`src/rtl/sequence_generator.sv`:
```
// Serial bit-pattern source: emits a captured pattern MSB-first, one bit per advance,
// with optional repeats separated by a fixed run of zero bits.
module sequence_generator #(
   parameter int MAX_LEN = 8,
   parameter int LEN_W   = 4,
   parameter int REP_W   = 4,
   parameter int GAP_LEN = 2
) (
   input  logic               clock,
   input  logic               resetn,
   input  logic               start,
   input  logic               abort,
   input  logic               advance,
   input  logic [MAX_LEN-1:0] pattern,
   input  logic [LEN_W-1:0]   length,
   input  logic [REP_W-1:0]   repeat_count,
   output logic               w_out,
   output logic               w_valid,
   output logic               busy,
   output logic               done,
   output logic               err,
   output logic [1:0]         state,
   output logic [LEN_W-1:0]   bit_index
);

   typedef enum logic [1:0] {
      S_IDLE  = 2'd0,
      S_SHIFT = 2'd1,
      S_GAP   = 2'd2,
      S_DONE  = 2'd3
   } state_t;

   localparam int GAP_W = (GAP_LEN > 1) ? $clog2(GAP_LEN) : 1;
   localparam logic [LEN_W-1:0] MAX_LEN_L = LEN_W'(MAX_LEN);

   state_t             r_state,     w_state_nxt;
   logic [MAX_LEN-1:0] r_pat,       w_pat_nxt;
   logic [LEN_W-1:0]   r_len,       w_len_nxt;
   logic [REP_W-1:0]   r_reps,      w_reps_nxt;
   logic [LEN_W-1:0]   r_bit_index, w_bit_index_nxt;
   logic [GAP_W-1:0]   r_gap_cnt,   w_gap_cnt_nxt;
   logic               r_err,       w_err_nxt;

   logic               w_start_ok;
   logic               w_last_bit;
   logic               w_gap_last;
   logic [LEN_W-1:0]   w_sel;
   logic [MAX_LEN-1:0] w_mask;

   assign w_start_ok = (length != '0) && (length <= MAX_LEN_L);
   assign w_last_bit = (r_bit_index == (r_len - LEN_W'(1)));
   assign w_gap_last = (int'(r_gap_cnt) == (GAP_LEN - 1));

   always_ff @(posedge clock or negedge resetn) begin
      if (!resetn) begin
         r_state     <= S_IDLE;
         r_pat       <= '0;
         r_len       <= '0;
         r_reps      <= '0;
         r_bit_index <= '0;
         r_gap_cnt   <= '0;
         r_err       <= 1'b0;
      end else begin
         r_state     <= w_state_nxt;
         r_pat       <= w_pat_nxt;
         r_len       <= w_len_nxt;
         r_reps      <= w_reps_nxt;
         r_bit_index <= w_bit_index_nxt;
         r_gap_cnt   <= w_gap_cnt_nxt;
         r_err       <= w_err_nxt;
      end
   end

   always_comb begin
      w_state_nxt     = r_state;
      w_pat_nxt       = r_pat;
      w_len_nxt       = r_len;
      w_reps_nxt      = r_reps;
      w_bit_index_nxt = r_bit_index;
      w_gap_cnt_nxt   = r_gap_cnt;
      w_err_nxt       = 1'b0;
      case (r_state)
         S_IDLE: begin
            // start outranks abort here; abort has nothing to cancel in IDLE
            if (start) begin
               if (w_start_ok) begin
                  w_pat_nxt       = pattern;
                  w_len_nxt       = length;
                  w_reps_nxt      = repeat_count;
                  w_bit_index_nxt = '0;
                  w_gap_cnt_nxt   = '0;
                  w_state_nxt     = S_SHIFT;
               end else begin
                  w_err_nxt = 1'b1;
               end
            end
         end
         S_SHIFT: begin
            if (abort) begin
               w_bit_index_nxt = '0;
               w_state_nxt     = S_IDLE;
            end else if (advance) begin
               if (!w_last_bit) begin
                  w_bit_index_nxt = r_bit_index + LEN_W'(1);
               end else if (r_reps != '0) begin
                  w_reps_nxt      = r_reps - REP_W'(1);
                  w_bit_index_nxt = '0;
                  w_state_nxt     = (GAP_LEN > 0) ? S_GAP : S_SHIFT;
               end else begin
                  w_state_nxt = S_DONE;
               end
            end
         end
         S_GAP: begin
            if (abort) begin
               w_bit_index_nxt = '0;
               w_gap_cnt_nxt   = '0;
               w_state_nxt     = S_IDLE;
            end else if (advance) begin
               if (w_gap_last) begin
                  w_gap_cnt_nxt   = '0;
                  w_bit_index_nxt = '0;
                  w_state_nxt     = S_SHIFT;
               end else begin
                  w_gap_cnt_nxt = r_gap_cnt + GAP_W'(1);
               end
            end
         end
         S_DONE: begin
            w_bit_index_nxt = '0;
            w_state_nxt     = S_IDLE;
         end
         default: begin
            w_state_nxt = S_IDLE;
         end
      endcase
   end

   // Bit [len-1] goes out first, so the selected position counts down from the top.
   assign w_sel     = r_len - LEN_W'(1) - r_bit_index;
   assign w_mask    = MAX_LEN'(1) << w_sel;
   assign w_out     = (r_state == S_SHIFT) && ((r_pat & w_mask) != '0);
   assign w_valid   = (r_state == S_SHIFT) || (r_state == S_GAP);
   assign busy      = (r_state == S_SHIFT) || (r_state == S_GAP);
   assign done      = (r_state == S_DONE);
   assign err       = r_err;
   assign state     = r_state;
   assign bit_index = r_bit_index;

endmodule

```
`config.mk`:
```
export PLATFORM = ihp-sg13g2
export DESIGN_NAME = sequence_generator
export DESIGN_NICKNAME = d
export VERILOG_FILES = /design/src/rtl/sequence_generator.sv
export SDC_FILE = /design/constraint.sdc
export NUM_CORES = 1
export LEC_CHECK = 0
export BUFFER_PORTS_ARGS = -buffer_cell sg13g2_buf_2
export CAP_MARGIN = 20
export CORE_UTILIZATION = 50
export DETAILED_ROUTE_END_ITERATION = 10
export MAX_ROUTING_LAYER = Metal4
export PLACE_DENSITY = 0.84
export REMOVE_ABC_BUFFERS = 1
export SYNTH_ARGS = -nofsm -noshare
export SYNTH_HDL_FRONTEND = slang
export SYNTH_SLANG_ARGS = --single-unit
```
`constraint.sdc`:
```
create_clock -name clock -period 1.65 [get_ports clock]
set_clock_uncertainty 0.15 [all_clocks]
set_input_delay 0.33 -clock clock [delete_from_list [all_inputs] [get_ports clock]]
set_output_delay 0.33 -clock clock [all_outputs]
set_load 0.02 [all_outputs]
```
==> run_results.csv, run 1 <==
group,metric,value,unit
status,status,"finished, violations left",
status,violations,"setup timing",
sta,slew_violations,0,
power_and_ir_drop,p_per_area,799.1,nW/um2
detailed_routing,drt_iter0_drc,176,
placed_design,io_buffers,31,
global_route,grt_usage,0.08442,
sta,worst_slack,-0.02845,ns
cts,clockBufferDepth,2,
cts,clkSlewWorstSetupHoldPaths,0.05,ns
critical_path,critPathKind,"register to output pin",
sta,drv_fanout,0,
global_route,grt_pass1_wl,8424,um
final_layout,multi_input_area,1579,um2
logic_synthesis,synth_ff_type,"dfrbpq_1",
power_and_ir_drop,peakVddDrop,13.75,mV
logic_synthesis,ys_seq_area_frac,0.4141,
critical_path,regToRegEndpoint,"r_reps[2]$_DFFE_PN0P_",
critical_path,critPathRequiredTime,1.17,ns
placed_design,place_hpwl,4071,um
floorplanning,die_h,110.4,um
sta,min_period_over_period,1.017,
final_layout,final_cell_count_no_fill,244,
floorplanning,ios,32,
critical_path,critPathLaunch,"r_len[0]$_DFFE_PN0P_",
worst_hold_path,min_path_cells,2,
global_route,grt_max_degree,9,
final_layout,area.sequential,1188,um2
worst_hold_path,min_to,"r_reps[3]$_DFFE_PN0P_",
detailed_routing,avgRoutedWirePerCell,21.75,um
sta,fmaxAchievable,0.5958,GHz
detailed_routing,avgViaCountPerCell,5.922,
cts,htree_levels,2,
logic_synthesis,synth.ff_latch_count,24,
sta,fin_crit,1.678,ns
detailed_routing,dr.pass1.iters,4,
cts,postCtsHoldBufs,0,
logic_synthesis,yosysMostFrequentCell,"dfrbpq_1",
logic_synthesis,avgSynthCellArea,15.35,um2
logic_synthesis,syn_inst,185,
global_route,antenna_found_initial,0,
detailed_routing,wl,5307,um
sta,hold_violations,0,
final_layout,fill_cells,284,
logic_synthesis,yosys-top-cells-count,"dfrbpq_1, o21ai_1, nor2_1",
global_route,grt_pass1_vias,1471,
floorplanning,taps,0,
logic_synthesis,yosysTopAreaCellShare,0.4141,
power_and_ir_drop,power_leakage,142.0,nW
critical_path,startpoint_type,"register",
floorplanning,die_x,110.4,um
floorplanning,start_util,0.5280,
sta,finalSetupViolCount,1,
floorplanning,coreArea,5378,um2
critical_path,end_kind,"output pin",
logic_synthesis,synth_top_area_cell,"dfrbpq_1",
worst_hold_path,hold_path_class,"register to register",
logic_synthesis,synth_area,2840,um2
floorplanning,die_area,12180,um2
final_layout,area_delta_synth_final,20.38,%
logic_synthesis,netlist_top_cells_area,"dfrbpq_1, o21ai_1, mux2_1",
sta,holdWs,0.1436,ns
sta,maxSlewHeadroom,0.8793,
critical_path,rrSetupSlack,0.20,ns
detailed_routing,ant_nets,0,
detailed_routing,drc_errors,0,
logic_synthesis,synth_cell_types,33,
logic_synthesis,synth_warnings,1,
sta,rsz0062_at_grt,"yes",
job,drv_cap,0,
placed_design,dp_cells,227,
cts,clock_latency,0.19,ns
cts,cts-buffers-inserted,5,
global_route,overflow,0,
detailed_routing,vias,1445,
cts,cts_tree,"done",
final_layout,nNetsFinal,267,
critical_path,path_max_fanout,4,
critical_path,reg2reg_from,"bit_index[2]$_DFFE_PN0P_",
placed_design,routabilityCongestion,0.5985,
cts,clock_sinks,24,
sta,tightestPinTransition,0.3028,ns
final_layout,diodes,0,
critical_path,cp.arrival,1.20,ns
placed_design,place_ws,0.03770,ns
worst_hold_path,hold_start,"r_reps[3]$_DFFE_PN0P_",
cts,cts-root-buf,"buf_4",
floorplanning,row_count,19,
final_layout,drive_above_1_share,0.2828,
sta,finalSetupTns,-0.02845,ns
critical_path,reg2reg_depth,7,
## worst max path at each step
| stage | end | cells past startpoint |
|---|---|---|
| 2_1_floorplan | w_out | 6 |
| 3_3_place_gp | r_reps[0]$_DFFE_PN0P_ | 7 |
| 3_5_place_dp | r_gap_cnt$_DFFE_PN0P_ | 8 |
| 4_1_cts | w_out | 8 |
| 5_1_grt | w_out | 8 |
| 6_report | w_out | 8 |
## worst max-delay path, cell delays in order, from the launching register on
cell and delay, ns:
dfrbpq_2 0.21, buf_8 0.08, nand2b_2 0.06, a221oi_1 0.18, nor3_2 0.08, xnor2_1 0.10, nand2_1 0.07, o21ai_1 0.10
buf_2 0.12
## power breakdown
part | switching [W] | internal, W
combinational | 0.000604 | 0.000649
clock | 0.000123 | 0.000112
sequential | 0.000122 | 0.00112
## registers in the layout, summed over array words and instances (netlist names)
name       cells
bit_index      4
r_len          4
r_pat          8
state          2
err            1
r_reps         4
r_gap_cnt      1
## cell families (layout without fill, tap and decap cells)
| kind of cell | count (synthesis) | count (layout) | synth area share |
|---|---|---|---|
| AND/OR/NAND/NOR | 85 | 85 | 0.2665 |
| buffers and inverters | 16 | 75 | 0.04729 |
| XOR/XNOR | 7 | 7 | 0.03578 |
| flip-flops | 24 | 24 | 0.4141 |
| AO/OA/AOI/OAI | 37 | 37 | 0.1303 |
| multiplexers | 16 | 16 | 0.1061 |
## repair_timing
action	in CTS	in global routing
setup buffers	5	7
pin swaps	6	10
resized for setup	11	6
endpoints found under the setup margin	1	1
## metal layers
layer   global-route usage  vias to the layer above  wire length, um
Metal1                   -                      773                -
Metal2              0.1560                      628             2927
Metal3             0.09399                       44             2253
Metal4                   0                        0              126
Metal5                   -                        -                0
## through the flow
stage / total power [W] / utilization / cell area (um2)
final: 0.002732 / 0.6356 / 3418
after CTS: 0.002639 / 0.6194 / 3331
after detailed placement: 0.002331 / 0.5897 / 3172
after floorplan: 0.002025 / - / 2754
after global routing: 0.002895 / 0.6356 / 3418
after global placement: 0.002314 / 0.5897 / 3172
## cells in the final DEF, fill, tap and decap left out, types with 5 or more instances in the layout
cell type,n
a21oi_1,6
and2_1,6
buf_1,24
buf_2,35
buf_4,6
dfrbpq_1,17
dfrbpq_2,7
inv_1,9
mux2_1,10
mux2_2,6
nand2_1,15
nand2b_1,13
nor2_1,14
nor2b_1,6
nor3_1,5
o21ai_1,21
xnor2_1,5
## area by class of cell
| type | count | area share |
|---|---|---|
| multi-input combinational | 145 | 0.4618 |
| timing repair buffer | 61 | 0.1550 |
| clock buffer | 5 | 0.02123 |
| inverter | 9 | 0.01433 |
| sequential | 24 | 0.3477 |
(Power assumes the default switching activity.)
==> run 2: changes to the inputs <==
--- a/config.mk
+++ b/config.mk
@@ -5,12 +5,13 @@
 export SDC_FILE = /design/constraint.sdc
 export NUM_CORES = 1
 export LEC_CHECK = 0
+export ABC_AREA = 1
 export BUFFER_PORTS_ARGS = -buffer_cell sg13g2_buf_2
 export CAP_MARGIN = 20
 export CORE_UTILIZATION = 50
 export DETAILED_ROUTE_END_ITERATION = 10
 export MAX_ROUTING_LAYER = Metal4
-export PLACE_DENSITY = 0.84
+export PLACE_DENSITY = 0.86
 export REMOVE_ABC_BUFFERS = 1
 export SYNTH_ARGS = -nofsm -noshare
 export SYNTH_HDL_FRONTEND = slang
==> run 2 against run 1 <==
The flow still finishes with violations (setup timing); combinational power up 18%; global-route usage fell by 0.12 points; sequential power about the same; register-to-register slack worse by 0.13 ns; non-clock buffer count shrank 7; sequential share of layout area is 2.5 points higher; synthesized area shrank 9.7%; final cell count is 3.3% lower; worst hold slack improved by 0.019 ns; power up 8.4%; cell area fell by 7.4%; core utilization grew 1.9 points; largest cell class unchanged.
==> run_results.csv, run 2 <==
group,metric,value,unit
status,status,"finished, violations left",
status,violations,"setup timing",
job,drv_cap,0,
global_route,grt_max_degree,9,
critical_path,end_kind,"output pin",
floorplanning,coreArea,4834,um2
logic_synthesis,yosysTopAreaCellShare,0.4586,
global_route,overflow,0,
floorplanning,taps,0,
floorplanning,row_count,18,
power_and_ir_drop,internal_power,0.001876,W
sta,rsz0062_at_grt,"yes",
logic_synthesis,synth_cell_types,23,
sta,tightestPinTransition,0.2239,ns
final_layout,diodes,0,
final_layout,fin_util,0.6550,
floorplanning,die_h,106.6,um
critical_path,startpoint_type,"register",
sta,slew_violations,0,
sta,drv_fanout,0,
logic_synthesis,yosys-top-cells-count,"nand2_1, dfrbpq_1, nor2_1",
power_and_ir_drop,peakVddDrop,23.74,mV
cts,cts-buffers-inserted,5,
final_layout,largest_reg_flops,8,
detailed_routing,wl_metal4,110,um
critical_path,path_max_fanout,6,
cts,clockBufferDepth,2,
detailed_routing,wl_metal2,2613,um
global_route,grt_pass1_wl,7452,um
sta,worst_slack,-0.2226,ns
final_layout,mostFrequentLayoutCell,"buf_2",
detailed_routing,avgViaCountPerCell,5.525,
worst_hold_path,hold_path_class,"register to register",
floorplanning,die_area,11360,um2
cts,htree_levels,2,
logic_synthesis,ys_seq_area_frac,0.4586,
sta,finalSetupTns,-0.2226,ns
sta,finalSetupViolCount,1,
detailed_routing,vias,1304,
logic_synthesis,yosysMostFrequentCell,"nand2_1",
placed_design,io_buffers,31,
detailed_routing,drt_iter0_drc,62,
cts,cts-root-buf,"buf_4",
final_layout,largest-register,"r_pat",
power_and_ir_drop,p_sw,0.001085,W
detailed_routing,avgRoutedWirePerCell,20.14,um
logic_synthesis,synth_top_area_cell,"dfrbpq_1",
detailed_routing,wl,4753,um
sta,fin_crit,1.873,ns
power_and_ir_drop,swShare,0.3663,
floorplanning,ios,32,
power_and_ir_drop,p_comb_frac,0.499,
sta,hold_violations,0,
cts,clkSlewWorstSetupHoldPaths,0.04,ns
power_and_ir_drop,power_frac_seq,0.424,
placed_design,place_ws,-0.009695,ns
final_layout,final_cell_mix,"buf_2, nand2_1, dfrbpq_1",
placed_design,routabilityCongestion,0.6374,
global_route,antenna_found_initial,0,
cts,cts_tree,"done",
sta,min_period_over_period,1.135,
floorplanning,die_x,106.6,um
global_route,grt_usage,0.08325,
cts,clock_sinks,24,
global_route,grt_pass1_vias,1343,
cts,clock_latency,0.19,ns
logic_synthesis,synth_warnings,1,
logic_synthesis,synth.ff_latch_count,24,
detailed_routing,ant_nets,0,
placed_design,place_hpwl,3517,um
critical_path,critPathRequiredTime,1.17,ns
power_and_ir_drop,clkPwrFrac,0.077,
final_layout,drive_above_1_share,0.3051,
logic_synthesis,synth_area,2564,um2
power_and_ir_drop,p_per_area,935.2,nW/um2
final_layout,area_delta_synth_final,23.50,%
critical_path,cp.arrival,1.39,ns
floorplanning,start_util,0.5304,
detailed_routing,metal3RoutedLength,2030,um
detailed_routing,drc_errors,0,
critical_path,critPathKind,"register to output pin",
logic_synthesis,syn_inst,179,
detailed_routing,dr.pass1.iters,4,
logic_synthesis,avgSynthCellArea,14.32,um2
logic_synthesis,netlist_top_cells_area,"dfrbpq_1, nand2_1, mux2_1",
sta,maxSlewHeadroom,0.9107,
logic_synthesis,synth_ff_type,"dfrbpq_1",
final_layout,nNetsFinal,259,
sta,fmaxAchievable,0.5340,GHz
power_and_ir_drop,power_leakage,121.1,nW
## run 2: metal layers
layer   up-vias  GRT usage  part of all wire
Metal1      712          -                 -
Metal2      569     0.1498              0.55
Metal3       23    0.09422              0.43
Metal4        0   0.002171             0.023
Metal5        -          -                 0
## run 2: worst paths after layout
path                                       start                        to  slack [ns]  cells past startpoint
max in group asynchronous                 resetn  bit_index[1]$_DFFE_PN0P_        0.83                      2
setup reg to reg            r_len[0]$_DFFE_PN0P_     r_reps[1]$_DFFE_PN0P_        0.07                     11
setup / recovery            r_len[0]$_DFFE_PN0P_                     w_out       -0.22                     11
hold reg to reg            r_reps[3]$_DFFE_PN0P_     r_reps[3]$_DFFE_PN0P_        0.16                      2
min in group asynchronous                 resetn      r_pat[6]$_DFFE_PN0P_        0.22                      1
hold / removal             r_reps[3]$_DFFE_PN0P_     r_reps[3]$_DFFE_PN0P_        0.16                      2
## run 2: repair_timing
item / 4_1_cts / 5_1_grt
hold buffers: 0 / 0
pin swaps: 6 / 19
setup buffers: 7 / 6
gates resized for setup: 11 / 13
setup endpoints to repair: 1 / 8
## run 2: critical path, stage by stage (launching register included)
cell and delay (ns):
dfrbpq_2 0.22, nor2_2 0.09, xnor2_1 0.12, xnor2_1 0.14, buf_1 0.12, xnor2_1 0.10
nand2_1 0.10, nor2_2 0.08, nor2_2 0.04, nand2_2 0.04, a21oi_2 0.06, buf_8 0.09
## run 2: cell families (layout without fill, tap and decap cells)
kind of cell | count (synthesis) | after routing | synth area share
buffers and inverters | 26 | 83 | 0.05803
flip-flops | 24 | 24 | 0.4586
XOR/XNOR | 7 | 7 | 0.03963
AND/OR/NAND/NOR | 81 | 81 | 0.2590
AO/OA/AOI/OAI | 31 | 31 | 0.1139
multiplexers | 10 | 10 | 0.07077
## run 2: per-stage QoR
step	cell area [um2]	std cells	hold slack, ns	total power, W
finish	3166	236	0.1624	0.002961
global route	3166	236	0.1649	0.003180
detailed placement	2903	218	0.1509	0.002406
floorplan	2549	177	0.1280	0.002087
global placement	2903	218	0.1401	0.002381
CTS	3063	230	0.1638	0.002731
## run 2: power by group through the flow
stage	Sequential, W	Combinational [W]	Clock, W
3_3_place_gp	0.00126	0.00112	0
6_report	0.00126	0.00148	0.000227
5_1_grt	0.00128	0.00165	0.000256
3_5_place_dp	0.00126	0.00115	0
2_1_floorplan	0.00126	0.000826	0
4_1_cts	0.00126	0.00124	0.000235
## run 2: cell type report
| cell class | count | area, um2 |
|---|---|---|
| fill | 250 | 1667 |
| multi-input combinational | 129 | 1305 |
| timing repair buffer | 54 | 468.1 |
| inverter | 24 | 141.5 |
| clock buffer | 5 | 72.58 |
| sequential | 24 | 1179 |
==> run 3: changes to the inputs <==
--- a/config.mk
+++ b/config.mk
@@ -5,13 +5,13 @@
 export SDC_FILE = /design/constraint.sdc
 export NUM_CORES = 1
 export LEC_CHECK = 0
-export ABC_AREA = 1
 export BUFFER_PORTS_ARGS = -buffer_cell sg13g2_buf_2
 export CAP_MARGIN = 20
-export CORE_UTILIZATION = 50
+export CORE_MARGIN = 30
+export CORE_UTILIZATION = 56
 export DETAILED_ROUTE_END_ITERATION = 10
 export MAX_ROUTING_LAYER = Metal4
-export PLACE_DENSITY = 0.86
+export PLACE_DENSITY = 0.92
 export REMOVE_ABC_BUFFERS = 1
 export SYNTH_ARGS = -nofsm -noshare
 export SYNTH_HDL_FRONTEND = slang
==> run 3 against run 2 <==
The flow still finishes with violations (setup timing); global-route usage is 1.9 points lower; critical path depth decreased by 3; power is 8.8% lower; register-to-register slack improved by 0.08 ns; die area up 51%; worst setup slack improved by 0.12 ns; clock power increased by 4%; routed wire length up 25%; via count up 15%; sequential share of layout area down 2.1 points; cell area grew 6.5%; core utilization up 4.8 points; critical endpoint unchanged; highest routed layer unchanged.
==> run_results.csv, run 3 (synthesis results as in run 1) <==
group,metric,value,unit
status,status,"finished, violations left",
status,violations,"setup timing",
critical_path,timing.critical_path.mode_cell,"o21ai_1",
global_route,grt_pass1_vias,1397,
critical_path,critPathKind,"register to output pin",
global_route,grt_max_degree,9,
critical_path,crit_family,"buffers and inverters",
critical_path,path_max_fanout,7,
sta,rsz0062_at_grt,"yes",
cts,cts-buffers-inserted,5,
sta,holdWs,0.1438,ns
sta,slew_violations,0,
critical_path,crit_chain,"xor2_1 -> buf_4 -> mux2_2 -> nor2_2 -> nor3_2 -> o21ai_1 -> o21ai_1 -> buf_2",
final_layout,largest-register,"r_pat",
worst_hold_path,hold_path_class,"register to register",
critical_path,crit_buf_inv,2,
critical_path,startpoint_type,"register",
power_and_ir_drop,peakVddDrop,6.246,mV
sta,tightestPinTransition,0.2769,ns
sta,maxSlewHeadroom,0.8896,
cts,cts-root-buf,"buf_4",
floorplanning,coreArea,4801,um2
power_and_ir_drop,clkPwrFrac,0.087,
power_and_ir_drop,p_sw,0.0008569,W
global_route,grt_usage,0.06412,
final_layout,diodes,0,
cts,postCtsHoldBufs,0,
cts,clock_latency,0.19,ns
global_route,antenna_found_initial,0,
cts,cts_tree,"done",
final_layout,fill_cells,227,
global_route,grt_pass1_wl,8949,um
floorplanning,taps,0,
floorplanning,die_x,131.2,um
placed_design,place_hpwl,4568,um
power_and_ir_drop,power_frac_seq,0.468,
floorplanning,die_area,17220,um2
final_layout,drive_above_1_share,0.2686,
floorplanning,ios,32,
cts,htree_levels,2,
placed_design,routabilityCongestion,0.6342,
cts,clock_sinks,24,
floorplanning,start_util,0.5915,
critical_path,cp_slowest_stage_delay,0.22,ns
floorplanning,row_count,18,
detailed_routing,dr.pass1.iters,4,
sta,fmaxAchievable,0.5698,GHz
detailed_routing,wl,5929,um
sta,fin_crit,1.755,ns
detailed_routing,vias,1496,
detailed_routing,avgViaCountPerCell,6.182,
cts,clockBufferDepth,2,
global_route,overflow,0,
detailed_routing,drc_errors,0,
sta,hold_violations,0,
power_and_ir_drop,p_per_area,800.4,nW/um2
power_and_ir_drop,swShare,0.3174,
power_and_ir_drop,power_leakage,109.8,nW
final_layout,stdcell_area,3373,um2
detailed_routing,avgRoutedWirePerCell,24.50,um
final_layout,mostFrequentLayoutCell,"buf_2",
cts,clkSlewWorstSetupHoldPaths,0.04,ns
critical_path,critPathRequiredTime,1.17,ns
final_layout,largest_reg_flops,8,
sta,worst_slack,-0.1050,ns
sta,finalSetupViolCount,1,
final_layout,area_delta_synth_final,18.79,%
power_and_ir_drop,internal_power,0.001843,W
detailed_routing,drt_iter0_drc,143,
final_layout,nNetsFinal,265,
power_and_ir_drop,p_comb_frac,0.445,
job,drv_cap,0,
floorplanning,die_h,131.2,um
final_layout,fin_util,0.7026,
sta,drv_fanout,0,
critical_path,cp.arrival,1.28,ns
detailed_routing,ant_nets,0,
placed_design,io_buffers,31,
final_layout,final_cell_mix,"buf_2, buf_1, o21ai_1",
critical_path,slowest_stage,"dfrbpq_2",
placed_design,placed_area,3170,um2
sta,min_period_over_period,1.064,
critical_path,end_kind,"output pin",
-- run 3: final timing paths --
check / startpoint / to / slack, ns / cells after the start
worst max-delay path: r_len[1]$_DFFE_PN0P_ / w_out / -0.11 / 8
worst min-delay path: r_reps[3]$_DFFE_PN0P_ / r_reps[3]$_DFFE_PN0P_ / 0.14 / 2
worst max register to register: r_len[1]$_DFFE_PN0P_ / r_reps[2]$_DFFE_PN0P_ / 0.15 / 8
worst min register to register: r_reps[3]$_DFFE_PN0P_ / r_reps[3]$_DFFE_PN0P_ / 0.14 / 2
max in group asynchronous: resetn / err$_DFF_PN0_ / 0.83 / 2
min in group asynchronous: resetn / bit_index[0]$_DFFE_PN0P_ / 0.22 / 1
-- run 3: worst reg2reg max path, stage delays in order (launching register included) --
cell and delay [ns]:
dfrbpq_2 0.22, xor2_1 0.15, buf_4 0.15, mux2_2 0.20, buf_1 0.09, nor2b_2 0.06
nand2b_2 0.09, nor3_1 0.16, a221oi_1 0.11
-- run 3: power groups by stage --
stage	registers, W	clock network, W	logic (W)
4_1_cts	0.00125	0.000241	0.00115
3_3_place_gp	0.00125	0	0.00105
6_report	0.00126	0.000235	0.00120
5_1_grt	0.00128	0.000260	0.00130
2_1_floorplan	0.00125	0	0.000779
3_5_place_dp	0.00126	0	0.00109
-- run 3: repair_timing --
action / 4_1_cts / 5_1_grt
endpoints found under the hold margin: 0 / 0
endpoints found under the setup margin: 1 / 1
setup buffers: 4 / 6
pin swaps: 6 / 6
gates resized for setup: 10 / 5
-- run 3: metrics by stage --
step | cells | setup TNS [ns] | total power [W] | setup WS [ns]
6_report | 242 | -0.1050 | 0.002700 | -0.1050
5_1_grt | 242 | -0.1886 | 0.002847 | -0.1886
4_1_cts | 236 | -0.07762 | 0.002642 | -0.07762
3_5_place_dp | 227 | -0.003000 | 0.002343 | -0.003000
3_3_place_gp | 227 | 0 | 0.002300 | 0.07871
2_1_floorplan | 178 | -0.01771 | 0.002025 | -0.01771
-- run 3: final cells by class --
type	count	area, um2	area share
Clock buffer	5	72.58	0.02152
Timing Repair Buffer	59	499.0	0.1479
Inverter	9	48.99	0.01452
Multi-Input combinational cell	145	1566	0.4642
Sequential cell	24	1187	0.3518
-- run 3: routing by layer --
metal / vias to the layer above / part of all wire / wire length (um) / track usage
Metal5: - / 0 / 0 / -
Metal3: 61 / 0.42 / 2493 / 0.06803
Metal1: 770 / - / - / -
Metal4: 0 / 0.040 / 239 / 0
Metal2: 665 / 0.54 / 3196 / 0.1232
